File: src/rtl/lcd_timing_pip.sv
// LCD raster timing generator with double-buffered picture-in-picture windows.
// Three-stage pipeline: window request, pixel fetch, priority composite onto the pins.
module lcd_timing_pip #(
    parameter int H_SYNC  = 2,
    parameter int H_BACK  = 44,
    parameter int H_DISP  = 800,
    parameter int H_FRONT = 210,
    parameter int V_SYNC  = 2,
    parameter int V_BACK  = 22,
    parameter int V_DISP  = 480,
    parameter int V_FRONT = 22,
    parameter int NUM_WIN = 2,
    parameter int CW      = 11,
    parameter int DW      = 24,
    parameter bit HS_POL  = 1'b0,
    parameter bit VS_POL  = 1'b0,
    parameter logic [DW-1:0] BG_COLOR = {DW{1'b0}}
) (
    input  logic                  clk,
    input  logic                  rst_n,
    input  logic                  cfg_we,
    input  logic [2:0]            cfg_win,
    input  logic [CW-1:0]         cfg_x,
    input  logic [CW-1:0]         cfg_y,
    input  logic [CW-1:0]         cfg_w,
    input  logic [CW-1:0]         cfg_h,
    input  logic                  cfg_en,
    output logic [NUM_WIN-1:0]    win_req,
    output logic [NUM_WIN*CW-1:0] win_x,
    output logic [NUM_WIN*CW-1:0] win_y,
    input  logic [NUM_WIN*DW-1:0] pix_in,
    output logic                  lcd_clk,
    output logic                  lcd_de,
    output logic                  lcd_blank_n,
    output logic                  lcd_hsync,
    output logic                  lcd_vsync,
    output logic [DW-1:0]         lcd_rgb,
    output logic                  frame_start
);

    localparam int H_TOTAL = H_SYNC + H_BACK + H_DISP + H_FRONT;
    localparam int V_TOTAL = V_SYNC + V_BACK + V_DISP + V_FRONT;
    localparam int H_ACT0  = H_SYNC + H_BACK;
    localparam int V_ACT0  = V_SYNC + V_BACK;

    logic [CW-1:0]         h_r, v_r;
    logic [CW-1:0]         pend_x_r [NUM_WIN];
    logic [CW-1:0]         pend_y_r [NUM_WIN];
    logic [CW-1:0]         pend_w_r [NUM_WIN];
    logic [CW-1:0]         pend_h_r [NUM_WIN];
    logic [NUM_WIN-1:0]    pend_en_r;
    logic [CW-1:0]         act_x_r  [NUM_WIN];
    logic [CW-1:0]         act_y_r  [NUM_WIN];
    logic [CW-1:0]         act_w_r  [NUM_WIN];
    logic [CW-1:0]         act_h_r  [NUM_WIN];
    logic [NUM_WIN-1:0]    act_en_r;

    logic                  hs_s, vs_s, de_s, fs_s, last_s;
    logic [CW-1:0]         ha_s, va_s;
    logic [NUM_WIN-1:0]    hit_s, wsel_s;
    logic [NUM_WIN*CW-1:0] lx_s, ly_s;
    logic [DW-1:0]         rgb_s;

    logic [NUM_WIN-1:0]    win_req_r, req2_r;
    logic [NUM_WIN*CW-1:0] win_x_r, win_y_r;
    logic                  hs1_r, vs1_r, de1_r, fs1_r;
    logic                  hs2_r, vs2_r, de2_r, fs2_r;
    logic                  lcd_de_r, lcd_hsync_r, lcd_vsync_r, frame_start_r;
    logic [DW-1:0]         lcd_rgb_r;

    // Highest-index requesting window wins; otherwise background inside the active area.
    function automatic logic [DW-1:0] pick_pixel(input logic [NUM_WIN-1:0] req,
                                                 input logic [NUM_WIN*DW-1:0] pix,
                                                 input logic de);
        logic [DW-1:0] px;
        px = de ? BG_COLOR : {DW{1'b0}};
        for (int i = 0; i < NUM_WIN; i++) begin
            if (req[i]) begin
                px = pix[i*DW +: DW];
            end
        end
        return px;
    endfunction

    // Raster counters: h wraps at H_TOTAL, v advances on each h wrap.
    always_ff @(posedge clk or negedge rst_n) begin
        if (!rst_n) begin
            h_r <= {CW{1'b0}};
            v_r <= {CW{1'b0}};
        end else if (h_r == CW'(H_TOTAL - 1)) begin
            h_r <= {CW{1'b0}};
            v_r <= (v_r == CW'(V_TOTAL - 1)) ? {CW{1'b0}} : v_r + CW'(1);
        end else begin
            h_r <= h_r + CW'(1);
        end
    end

    // Raw timing and window hit test at the current counter position.
    always_comb begin
        hs_s   = (h_r < CW'(H_SYNC));
        vs_s   = (v_r < CW'(V_SYNC));
        de_s   = (h_r >= CW'(H_ACT0)) && (h_r < CW'(H_ACT0 + H_DISP)) &&
                 (v_r >= CW'(V_ACT0)) && (v_r < CW'(V_ACT0 + V_DISP));
        fs_s   = (h_r == {CW{1'b0}}) && (v_r == {CW{1'b0}});
        last_s = (h_r == CW'(H_TOTAL - 1)) && (v_r == CW'(V_TOTAL - 1));
        ha_s   = h_r - CW'(H_ACT0);
        va_s   = v_r - CW'(V_ACT0);
        hit_s  = {NUM_WIN{1'b0}};
        wsel_s = {NUM_WIN{1'b0}};
        lx_s   = {(NUM_WIN*CW){1'b0}};
        ly_s   = {(NUM_WIN*CW){1'b0}};
        for (int i = 0; i < NUM_WIN; i++) begin
            // Extra top bit keeps x+w from wrapping near the coordinate limit.
            hit_s[i] = act_en_r[i] && de_s &&
                       ({1'b0, ha_s} >= {1'b0, act_x_r[i]}) &&
                       ({1'b0, ha_s} <  ({1'b0, act_x_r[i]} + {1'b0, act_w_r[i]})) &&
                       ({1'b0, va_s} >= {1'b0, act_y_r[i]}) &&
                       ({1'b0, va_s} <  ({1'b0, act_y_r[i]} + {1'b0, act_h_r[i]}));
            lx_s[i*CW +: CW] = ha_s - act_x_r[i];
            ly_s[i*CW +: CW] = va_s - act_y_r[i];
            wsel_s[i] = cfg_we && (cfg_win == 3'(i));
        end
    end

    // Geometry shadow registers; pending becomes active only on the last cycle of a frame.
    always_ff @(posedge clk or negedge rst_n) begin
        if (!rst_n) begin
            for (int i = 0; i < NUM_WIN; i++) begin
                pend_x_r[i] <= {CW{1'b0}};
                pend_y_r[i] <= {CW{1'b0}};
                act_x_r[i]  <= {CW{1'b0}};
                act_y_r[i]  <= {CW{1'b0}};
                pend_w_r[i] <= (i == 0) ? CW'(H_DISP) : {CW{1'b0}};
                pend_h_r[i] <= (i == 0) ? CW'(V_DISP) : {CW{1'b0}};
                act_w_r[i]  <= (i == 0) ? CW'(H_DISP) : {CW{1'b0}};
                act_h_r[i]  <= (i == 0) ? CW'(V_DISP) : {CW{1'b0}};
                pend_en_r[i] <= (i == 0);
                act_en_r[i]  <= (i == 0);
            end
        end else begin
            for (int i = 0; i < NUM_WIN; i++) begin
                if (wsel_s[i]) begin
                    pend_x_r[i]  <= cfg_x;
                    pend_y_r[i]  <= cfg_y;
                    pend_w_r[i]  <= cfg_w;
                    pend_h_r[i]  <= cfg_h;
                    pend_en_r[i] <= cfg_en;
                end
                if (last_s) begin
                    act_x_r[i]  <= wsel_s[i] ? cfg_x  : pend_x_r[i];
                    act_y_r[i]  <= wsel_s[i] ? cfg_y  : pend_y_r[i];
                    act_w_r[i]  <= wsel_s[i] ? cfg_w  : pend_w_r[i];
                    act_h_r[i]  <= wsel_s[i] ? cfg_h  : pend_h_r[i];
                    act_en_r[i] <= wsel_s[i] ? cfg_en : pend_en_r[i];
                end
            end
        end
    end

    // Stage 1: window requests with local coordinates, timing delayed alongside.
    always_ff @(posedge clk or negedge rst_n) begin
        if (!rst_n) begin
            win_req_r <= {NUM_WIN{1'b0}};
            win_x_r   <= {(NUM_WIN*CW){1'b0}};
            win_y_r   <= {(NUM_WIN*CW){1'b0}};
            hs1_r     <= 1'b0;
            vs1_r     <= 1'b0;
            de1_r     <= 1'b0;
            fs1_r     <= 1'b0;
        end else begin
            win_req_r <= hit_s;
            for (int i = 0; i < NUM_WIN; i++) begin
                win_x_r[i*CW +: CW] <= hit_s[i] ? lx_s[i*CW +: CW] : {CW{1'b0}};
                win_y_r[i*CW +: CW] <= hit_s[i] ? ly_s[i*CW +: CW] : {CW{1'b0}};
            end
            hs1_r <= hs_s;
            vs1_r <= vs_s;
            de1_r <= de_s;
            fs1_r <= fs_s;
        end
    end

    // Stage 2: hold requests while the readers return pixel data.
    always_ff @(posedge clk or negedge rst_n) begin
        if (!rst_n) begin
            req2_r <= {NUM_WIN{1'b0}};
            hs2_r  <= 1'b0;
            vs2_r  <= 1'b0;
            de2_r  <= 1'b0;
            fs2_r  <= 1'b0;
        end else begin
            req2_r <= win_req_r;
            hs2_r  <= hs1_r;
            vs2_r  <= vs1_r;
            de2_r  <= de1_r;
            fs2_r  <= fs1_r;
        end
    end

    // Priority composite of the returned pixels.
    always_comb begin
        rgb_s = pick_pixel(req2_r, pix_in, de2_r);
    end

    // Stage 3: registered LCD pins.
    always_ff @(posedge clk or negedge rst_n) begin
        if (!rst_n) begin
            lcd_de_r      <= 1'b0;
            lcd_hsync_r   <= ~HS_POL;
            lcd_vsync_r   <= ~VS_POL;
            lcd_rgb_r     <= {DW{1'b0}};
            frame_start_r <= 1'b0;
        end else begin
            lcd_de_r      <= de2_r;
            lcd_hsync_r   <= hs2_r ? HS_POL : ~HS_POL;
            lcd_vsync_r   <= vs2_r ? VS_POL : ~VS_POL;
            lcd_rgb_r     <= rgb_s;
            frame_start_r <= fs2_r;
        end
    end

    assign win_req     = win_req_r;
    assign win_x       = win_x_r;
    assign win_y       = win_y_r;
    assign lcd_clk     = clk;
    assign lcd_de      = lcd_de_r;
    assign lcd_blank_n = lcd_de_r;
    assign lcd_hsync   = lcd_hsync_r;
    assign lcd_vsync   = lcd_vsync_r;
    assign lcd_rgb     = lcd_rgb_r;
    assign frame_start = frame_start_r;

endmodule

File: config.mk
export PLATFORM = asap7
export DESIGN_NAME = lcd_timing_pip
export DESIGN_NICKNAME = d
export VERILOG_FILES = /design/src/rtl/lcd_timing_pip.sv
export SDC_FILE = /design/constraint.sdc
export NUM_CORES = 1
export LEC_CHECK = 0
export BUFFER_PORTS_ARGS = -buffer_cell BUFx4_ASAP7_75t_R
export CAP_MARGIN = 10
export CORE_ASPECT_RATIO = 0.9
export CORE_MARGIN = 0.5
export CORE_UTILIZATION = 35
export CORNER = WC
export CTS_BUF_LIST = BUFx8_ASAP7_75t_R
export CTS_CLUSTER_DIAMETER = 40
export DETAILED_ROUTE_END_ITERATION = 10
export PLACE_DENSITY = 0.54
export SYNTH_ARGS = -nofsm -noshare
export SYNTH_HDL_FRONTEND = slang
export SYNTH_SLANG_ARGS = --single-unit
export TNS_END_PERCENT = 30
File: constraint.sdc
# times in ps, capacitances in fF
create_clock -name clk -period 774 [get_ports clk]
set_input_delay 116.1 -clock clk [delete_from_list [all_inputs] [get_ports clk]]
set_output_delay 116.1 -clock clk [all_outputs]
set_load 2 [all_outputs]
==> impl_metrics.json, run 1 <==
{
  "grt_start_max_net_pins": 56,
  "io_pins": 175,
  "min_path_cells": 2,
  "n_fill_cell": 3380,
  "cp_data_arrival_time_ps": 991,
  "antenna_cells": 0,
  "max_freq_mhz": 1149,
  "top_layer_used": "M5",
  "drive_above_1_share_pct": 41.00,
  "grt_pass1_vias": 14050,
  "power_density_mw_per_mm2": 2257,
  "drt-initial-drc-count": 309,
  "clk_latency_ps": 154,
  "violations": "setup timing",
  "drv_cap": 0,
  "cpMaxStageDelayCell": "DFFASRHQNx1",
  "yosysUniqueCellTypes": 46,
  "wl_um": 5017,
  "grt_pass1_wl_um": 7672,
  "worst-path-max-fanout": 20,
  "dr.pass1.iters": 4,
  "synth.area.top_cells": "DFFASRHQNx1 (45%), XNOR2x2 (7.2%), OA21x2 (5.4%)",
  "p_leak_nw": 3578,
  "rows": 90,
  "yosysSeqAreaShare_pct": 45.35,
  "die_area_um2": 721.5,
  "start_util_pct": 35.39,
  "multi_input_area_um2": 112.8,
  "final_nets": 2180,
  "overflow": 0,
  "die_w_um": 28.26,
  "synth_ff_type": "DFFASRHQNx1",
  "ys_async_sr_fraction_pct": 100.0,
  "startpoint_type": "register",
  "die_h_um": 25.53,
  "setup_viol": 40,
  "netlist_instances": 1548,
  "hold_path_class": "input port to register",
  "wl_m2_um": 2373,
  "worstMarginPinSlew_ps": 248.3,
  "path_common_cell": "MAJx2",
  "core-area_um2": 661.3,
  "critPathMaxStageDelay_ps": 92,
  "ir_drop_v": 0.001275,
  "ff_latch_area_um2": 106.1,
  "io_buffers": 168,
  "postSynthAreaPerCell_um2": 0.1512,
  "synth-seq-cells": 280,
  "layout_common_cells": "DFFASRHQNx1 (280), TIEHIx1 (280), BUFx4 (167), INVx1 (149), AO21x1 (143)",
  "period_needed_ps": 870.7,
  "areaGrowthSynthToFinish_pct": 20.54,
  "dr_wl_m3_um": 2085,
  "hpwl_um": 3709,
  "worstSetupPathType": "register to register",
  "clkTransAtPathRegs_ps": 23,
  "end_kind": "register",
  "outcome": "finished with violations",
  "wl_per_cell_um": 2.162,
  "gp_congestion": 0.5408,
  "fin_setup_tns_ps": -2765,
  "avgViaCountPerCell": 6.805,
  "cts_tree": "done",
  "required_ps": 894,
  "whs_ps": 11.96,
  "route.m4.wl_um": 446,
  "drc": 0,
  "worst_slack_ps": -96.69,
  "period_share_pct": 112.5,
  "maxSlewHeadroom_pct": 22.41,
  "grt_usage_pct": 8.368,
  "yosysTopAreaCell": "DFFASRHQNx1",
  "fin_skew_ps": 10.21,
  "yosysWarnings": 1,
  "routed-via-count": 15790,
  "cp_cell_sequence": "OR2x2, MAJx2, FAx1, FAx1, MAJx2, MAJx2, MAJx2, MAJx2, MAJx2, MAJx2, XNOR2x2, OA211x2, OAI21x1, AND4x1, BUFx6f, AND4x1",
  "rsz0062_at_grt": "true",
  "finalHoldViolCount": 0,
  "maxSlewViolCount": 0,
  "ant_nets": 0,
  "syn_area_um2": 234.1,
  "synth_top_area_share_pct": 45.35,
  "r2r.worst_path.cells": 16
}
-- per-stage QoR --
step                util, %  cell area [um^2]  total power, mW  worst slack, ps  instances
finish                42.66             282.1           0.6368           -96.69       2321
global route          42.66             282.1           0.6606           -123.9       2321
CTS                   42.64             282.0           0.6422           -97.87       2320
detailed placement    40.90             270.5           0.3479           -95.86       2222
global placement      40.90             270.5           0.3471           -88.72       2222
floorplan                 -             246.5           0.3222           -106.9       1832
-- synthesized netlist by cell type (4+ instances only) --
library cell and count:
MAJx2 67, AND2x2 50, OA21x2 123, OR4x1 4, OR2x2 33, OAI21x1 12, AND3x1 55, NAND2x1 124
FAx1 13, INVx1 135, OR3x1 15, NOR2x1 80, OR5x1 4, AO32x1 7, DFFASRHQNx1 280, BUFx3 16
AND4x1 18, OAI22x1 6, XNOR2x2 105, OA22x2 9, AO21x1 143, AND3x2 18, OA211x2 22, BUFx2 91
AO22x1 6, AOI21x1 10, XOR2x2 53, AO221x1 10
-- layout make-up --
cell class | instances | area share [%]
clock buffer | 48 | 2.951
timing repair buffer | 305 | 10.03
tap | 226 | 2.336
clock inverter | 23 | 0.4496
tie | 286 | 4.434
sequential | 280 | 37.62
inverter | 139 | 2.196
multi-input combinational | 1014 | 39.98
-- path summary, 6_finish.rpt --
check | start | endpoint | slack, ps
max | act_y_r[11]$_DFFE_PN0P_ | win_y[6]$_DFF_PN0_ | -97
min | cfg_x[3] | pend_x_r[14]$_DFF_PN0_ | 12
max reg2reg | act_y_r[11]$_DFFE_PN0P_ | win_y[6]$_DFF_PN0_ | -97
min reg2reg | vs2_r$_DFF_PN0_ | lcd_vsync$_DFF_PN1_ | 58
max in group asynchronous | rst_n | act_w_r[19]$_DFFE_PN1P_ | 544
min in group asynchronous | rst_n | pend_y_r[16]$_DFF_PN0_ | 19
-- critical path, delay by kind of cell, from the launching register on --
kind / cells / cell delay (ps)
AOI/OAI and AO/OA: 2 / 68
xor gates and xnor gates: 1 / 41
and+or+nand+nor: 3 / 146
buffers and inverters: 1 / 41
adders and majority gates: 9 / 447
DFF: 1 / 92
-- report_power, final --
part,switching [mW],internal [mW]
Sequential,0.00858,0.253
Combinational,0.0385,0.0393
Clock,0.126,0.168
-- metal layers --
| layer | GRT usage [%] | vias up |
|---|---|---|
| M1 | - | 5832 |
| M2 | 23.70 | 9063 |
| M3 | 14.00 | 781 |
| M4 | 2.167 | 118 |
| M5 | 1.757 | 0 |
| M6 | 0 | 0 |
| M7 | 0 | - |
-- sequential cells by signal, indices dropped and copies added (netlist names), 2 cells and up --
| register | cells |
|---|---|
| act_en_r | 2 |
| act_h_r | 22 |
| act_w_r | 22 |
| act_x_r | 22 |
| act_y_r | 22 |
| h_r | 11 |
| lcd_rgb | 24 |
| pend_en_r | 2 |
| pend_h_r | 22 |
| pend_w_r | 22 |
| pend_x_r | 22 |
| pend_y_r | 22 |
| req2_r | 2 |
| v_r | 11 |
| win_req | 2 |
| win_x | 20 |
| win_y | 18 |
-- repair_timing --
item	4_1_cts	5_1_grt
setup endpoints to repair	40	41
setup buffers	0	1
pin swaps	8	14
endpoints found under the hold margin	97	0
gates resized for setup	0	2
hold buffers	28	0
-- logic make-up (layout without fill, tap and decap cells) --
| kind of cell | Yosys count | count (layout) | share of synthesized area [%] |
|---|---|---|---|
| flops | 280 | 280 | 45.35 |
| compound gates | 365 | 365 | 16.59 |
| xor+xnor | 161 | 161 | 11.05 |
| simple gates | 408 | 408 | 15.67 |
| fa+ha+maj | 80 | 80 | 4.890 |
| buf+inv | 252 | 515 | 6.416 |
| other cells | 2 | 286 | 0.03738 |
No activity file was read; power rests on OpenSTA's default activity.
==> run 2, diff against run 1 <==
ABC_AREA = 1   (was not set)
PLACE_DENSITY = 0.53   (was 0.54)
==> impl_metrics.json, run 2 <==
{
  "die_w_um": 29.56,
  "endpoint": "win_x[2]$_DFF_PN0_",
  "die_area_um2": 789.5,
  "route.m4.wl_um": 430,
  "hold_path_class": "input port to register",
  "synth-seq-cells": 280,
  "worst-path-max-fanout": 10,
  "design_area_um2": 304.9,
  "syn_area_um2": 257.0,
  "wl_m2_um": 2730,
  "largest_register_ff_count": 24,
  "ys_top_cells_by_count": "DFFASRHQNx1 (280), INVx1 (267), NAND2x1 (216), NOR2x1 (159), AO21x1 (148)",
  "dr_wl_m3_um": 2452,
  "r2r.worst_path.cells": 17,
  "stdcell_count": 2613,
  "yosysSeqAreaShare_pct": 41.30,
  "hpwl_um": 4339,
  "rsz0062_at_grt": "true",
  "overflow": 0,
  "cts_tree": "done",
  "worstSetupPathType": "register to register",
  "grt_pass1_wl_um": 8746,
  "start_util_pct": 35.14,
  "io_pins": 175,
  "grt_pass1_vias": 15890,
  "maxSlewHeadroom_pct": 17.11,
  "whs_ps": 14.14,
  "startpoint_type": "register",
  "period_needed_ps": 745.7,
  "p_leak_nw": 3689,
  "max_freq_mhz": 1341,
  "grt_start_max_net_pins": 77,
  "yosysWarnings": 1,
  "required_ps": 887,
  "die_h_um": 26.71,
  "wl_um": 5736,
  "wl_per_cell_um": 2.195,
  "dpl_cell_area_um2": 290.4,
  "worstMarginPinSlew_ps": 265.2,
  "yosysTopAreaCell": "DFFASRHQNx1",
  "ir_drop_v": 0.0007733,
  "synth.area.top_cells": "DFFASRHQNx1 (41%), NAND2x1 (7.4%), XOR2x2 (5.8%)",
  "place_inst": 2491,
  "antenna_cells": 0,
  "fin_skew_ps": 11.30,
  "gp_congestion": 0.5674,
  "end_kind": "register",
  "layout_common_cells": "DFFASRHQNx1 (280), TIEHIx1 (280), INVx1 (276), NAND2x1 (215), BUFx4 (167)",
  "n_fill_cell": 3777,
  "synth_ff_type": "DFFASRHQNx1",
  "finalHoldViolCount": 0,
  "period_share_pct": 96.35,
  "core-area_um2": 731.3,
  "drt-initial-drc-count": 241,
  "rr_endpoint": "win_x[2]$_DFF_PN0_",
  "cp_data_arrival_time_ps": 859,
  "reg2reg_from": "act_y_r[12]$_DFFE_PN0P_",
  "drc": 0,
  "io_buffers": 168,
  "final_nets": 2462,
  "clkTransAtPathRegs_ps": 22,
  "power_density_mw_per_mm2": 2154,
  "ys_async_sr_fraction_pct": 100.0,
  "outcome": "finished clean",
  "ant_nets": 0,
  "postSynthAreaPerCell_um2": 0.1398,
  "clk_latency_ps": 154,
  "areaGrowthSynthToFinish_pct": 18.63,
  "grt_usage_pct": 8.895,
  "netlist_instances": 1838,
  "yosysUniqueCellTypes": 42,
  "r2r_slack_ps": 28,
  "drive_above_1_share_pct": 29.39,
  "dr.pass1.iters": 3,
  "yosysMostFrequentCell": "DFFASRHQNx1",
  "worstSetupStartpoint": "act_y_r[12]$_DFFE_PN0P_",
  "maxSlewViolCount": 0,
  "avgViaCountPerCell": 6.606,
  "synth_top_area_share_pct": 41.30,
  "setup_viol": 0,
  "routed-via-count": 17260,
  "drv_cap": 0,
  "rows": 95
}
[run 2: cell count changes in the layout (fill, tap and decap cells not counted), sizes merged, moves of 16 or more]
cell	previous run	this run
OAI21	12	72
OA211	22	3
MAJ	67	17
NOR2	80	183
BUF	353	319
INV	162	291
AND4	20	4
NAND3	1	17
XOR2	53	94
OR2	33	7
NOR3	0	28
AOI21	10	83
NAND2	124	227
XNOR2	108	25
[run 2: metrics by stage]
step,utilization (%),power [mW],TNS (ps),worst slack (ps)
5_1_grt,41.69,0.6807,-32.84,-5.135
6_report,41.69,0.6566,0,28.26
4_1_cts,41.61,0.6620,0,13.00
3_5_place_dp,39.71,0.3485,0,22.90
3_3_place_gp,39.71,0.3474,0,31.14
2_1_floorplan,-,0.3225,0,12.69
[run 2: how the worst min path moves through the flow]
| stage | endpoint | slack [ps] | depth (start not counted) | from |
|---|---|---|---|---|
| global route | pend_h_r[6]$_DFF_PN0_ | 1 | 2 | cfg_h[6] |
| global placement | lcd_vsync$_DFF_PN1_ | 62 | 0 | vs2_r$_DFF_PN0_ |
| floorplan | lcd_hsync$_DFF_PN1_ | 62 | 0 | hs2_r$_DFF_PN0_ |
| detailed placement | lcd_vsync$_DFF_PN1_ | 63 | 0 | vs2_r$_DFF_PN0_ |
| CTS | pend_x_r[0]$_DFF_PN0_ | 0.005 | 2 | cfg_x[0] |
| finish | lcd_rgb[18]$_DFF_PN0_ | 14 | 2 | pix_in[42] |
[run 2: critical path, cell delays in order, from the launching register on]
cell and delay, ps:
DFFASRHQNx1 96, XOR2x2 59, NAND2x2 23, OA21x2 38, FAx1 39, FAx1 58
INVx1 28, AOI211x1 35, NOR2x1 40, NAND2x1 37, NAND2x1 19, XOR2x2 54
OA22x2 34, AOI21x1 17, NOR2x1 25, NAND2x2 27, BUFx12f 38, NOR3x2 20
[run 2: repair_timing]
item                                    4_1_cts  5_1_grt
hold endpoints to repair                    113        0
setup buffers                                 0        3
hold buffers                                 50        0
endpoints found under the setup margin        0       20
[run 2: where the power goes]
| part | internal (mW) | switching [mW] | total [mW] |
|---|---|---|---|
| Clock | 0.181 | 0.131 | 0.312 |
| Combinational | 0.0405 | 0.0394 | 0.0829 |
| Sequential | 0.253 | 0.00861 | 0.262 |
| Total | 0.474 | 0.179 | 0.657 |
[run 2: logic make-up (layout without fill, tap and decap cells)]
group	Yosys count	in the layout	share of synthesized area [%]
adder cells (fa/ha/maj)	30	30	1.901
AND/OR/NAND/NOR	617	617	24.25
buffers and inverters	358	611	7.551
flip-flops	280	280	41.30
XOR/XNOR	119	119	7.438
AO/OA/AOI/OAI	432	432	17.53
other	2	286	0.03404
[run 2: routing by layer]
layer	up-vias	part of all wire, %	global-route usage, %
M5	0	2.1	1.861
M1	6506	-	-
M3	750	43	15.56
M7	-	0	0
M2	9883	48	24.60
M6	0	0	0
M4	123	7.5	2.057
[run 2: cell type report]
type                       instances  area, um^2  share of cell area [%]
timing repair buffer             267       25.46                   8.350
tap                              238       6.940                   2.276
clock inverter                    18       1.283                  0.4209
tie                              286       12.51                   4.103
sequential                       280       106.1                   34.82
inverter                         274       12.10                   3.969
multi-input combinational       1198       131.4                   43.10
clock buffer                      52       9.025                   2.960
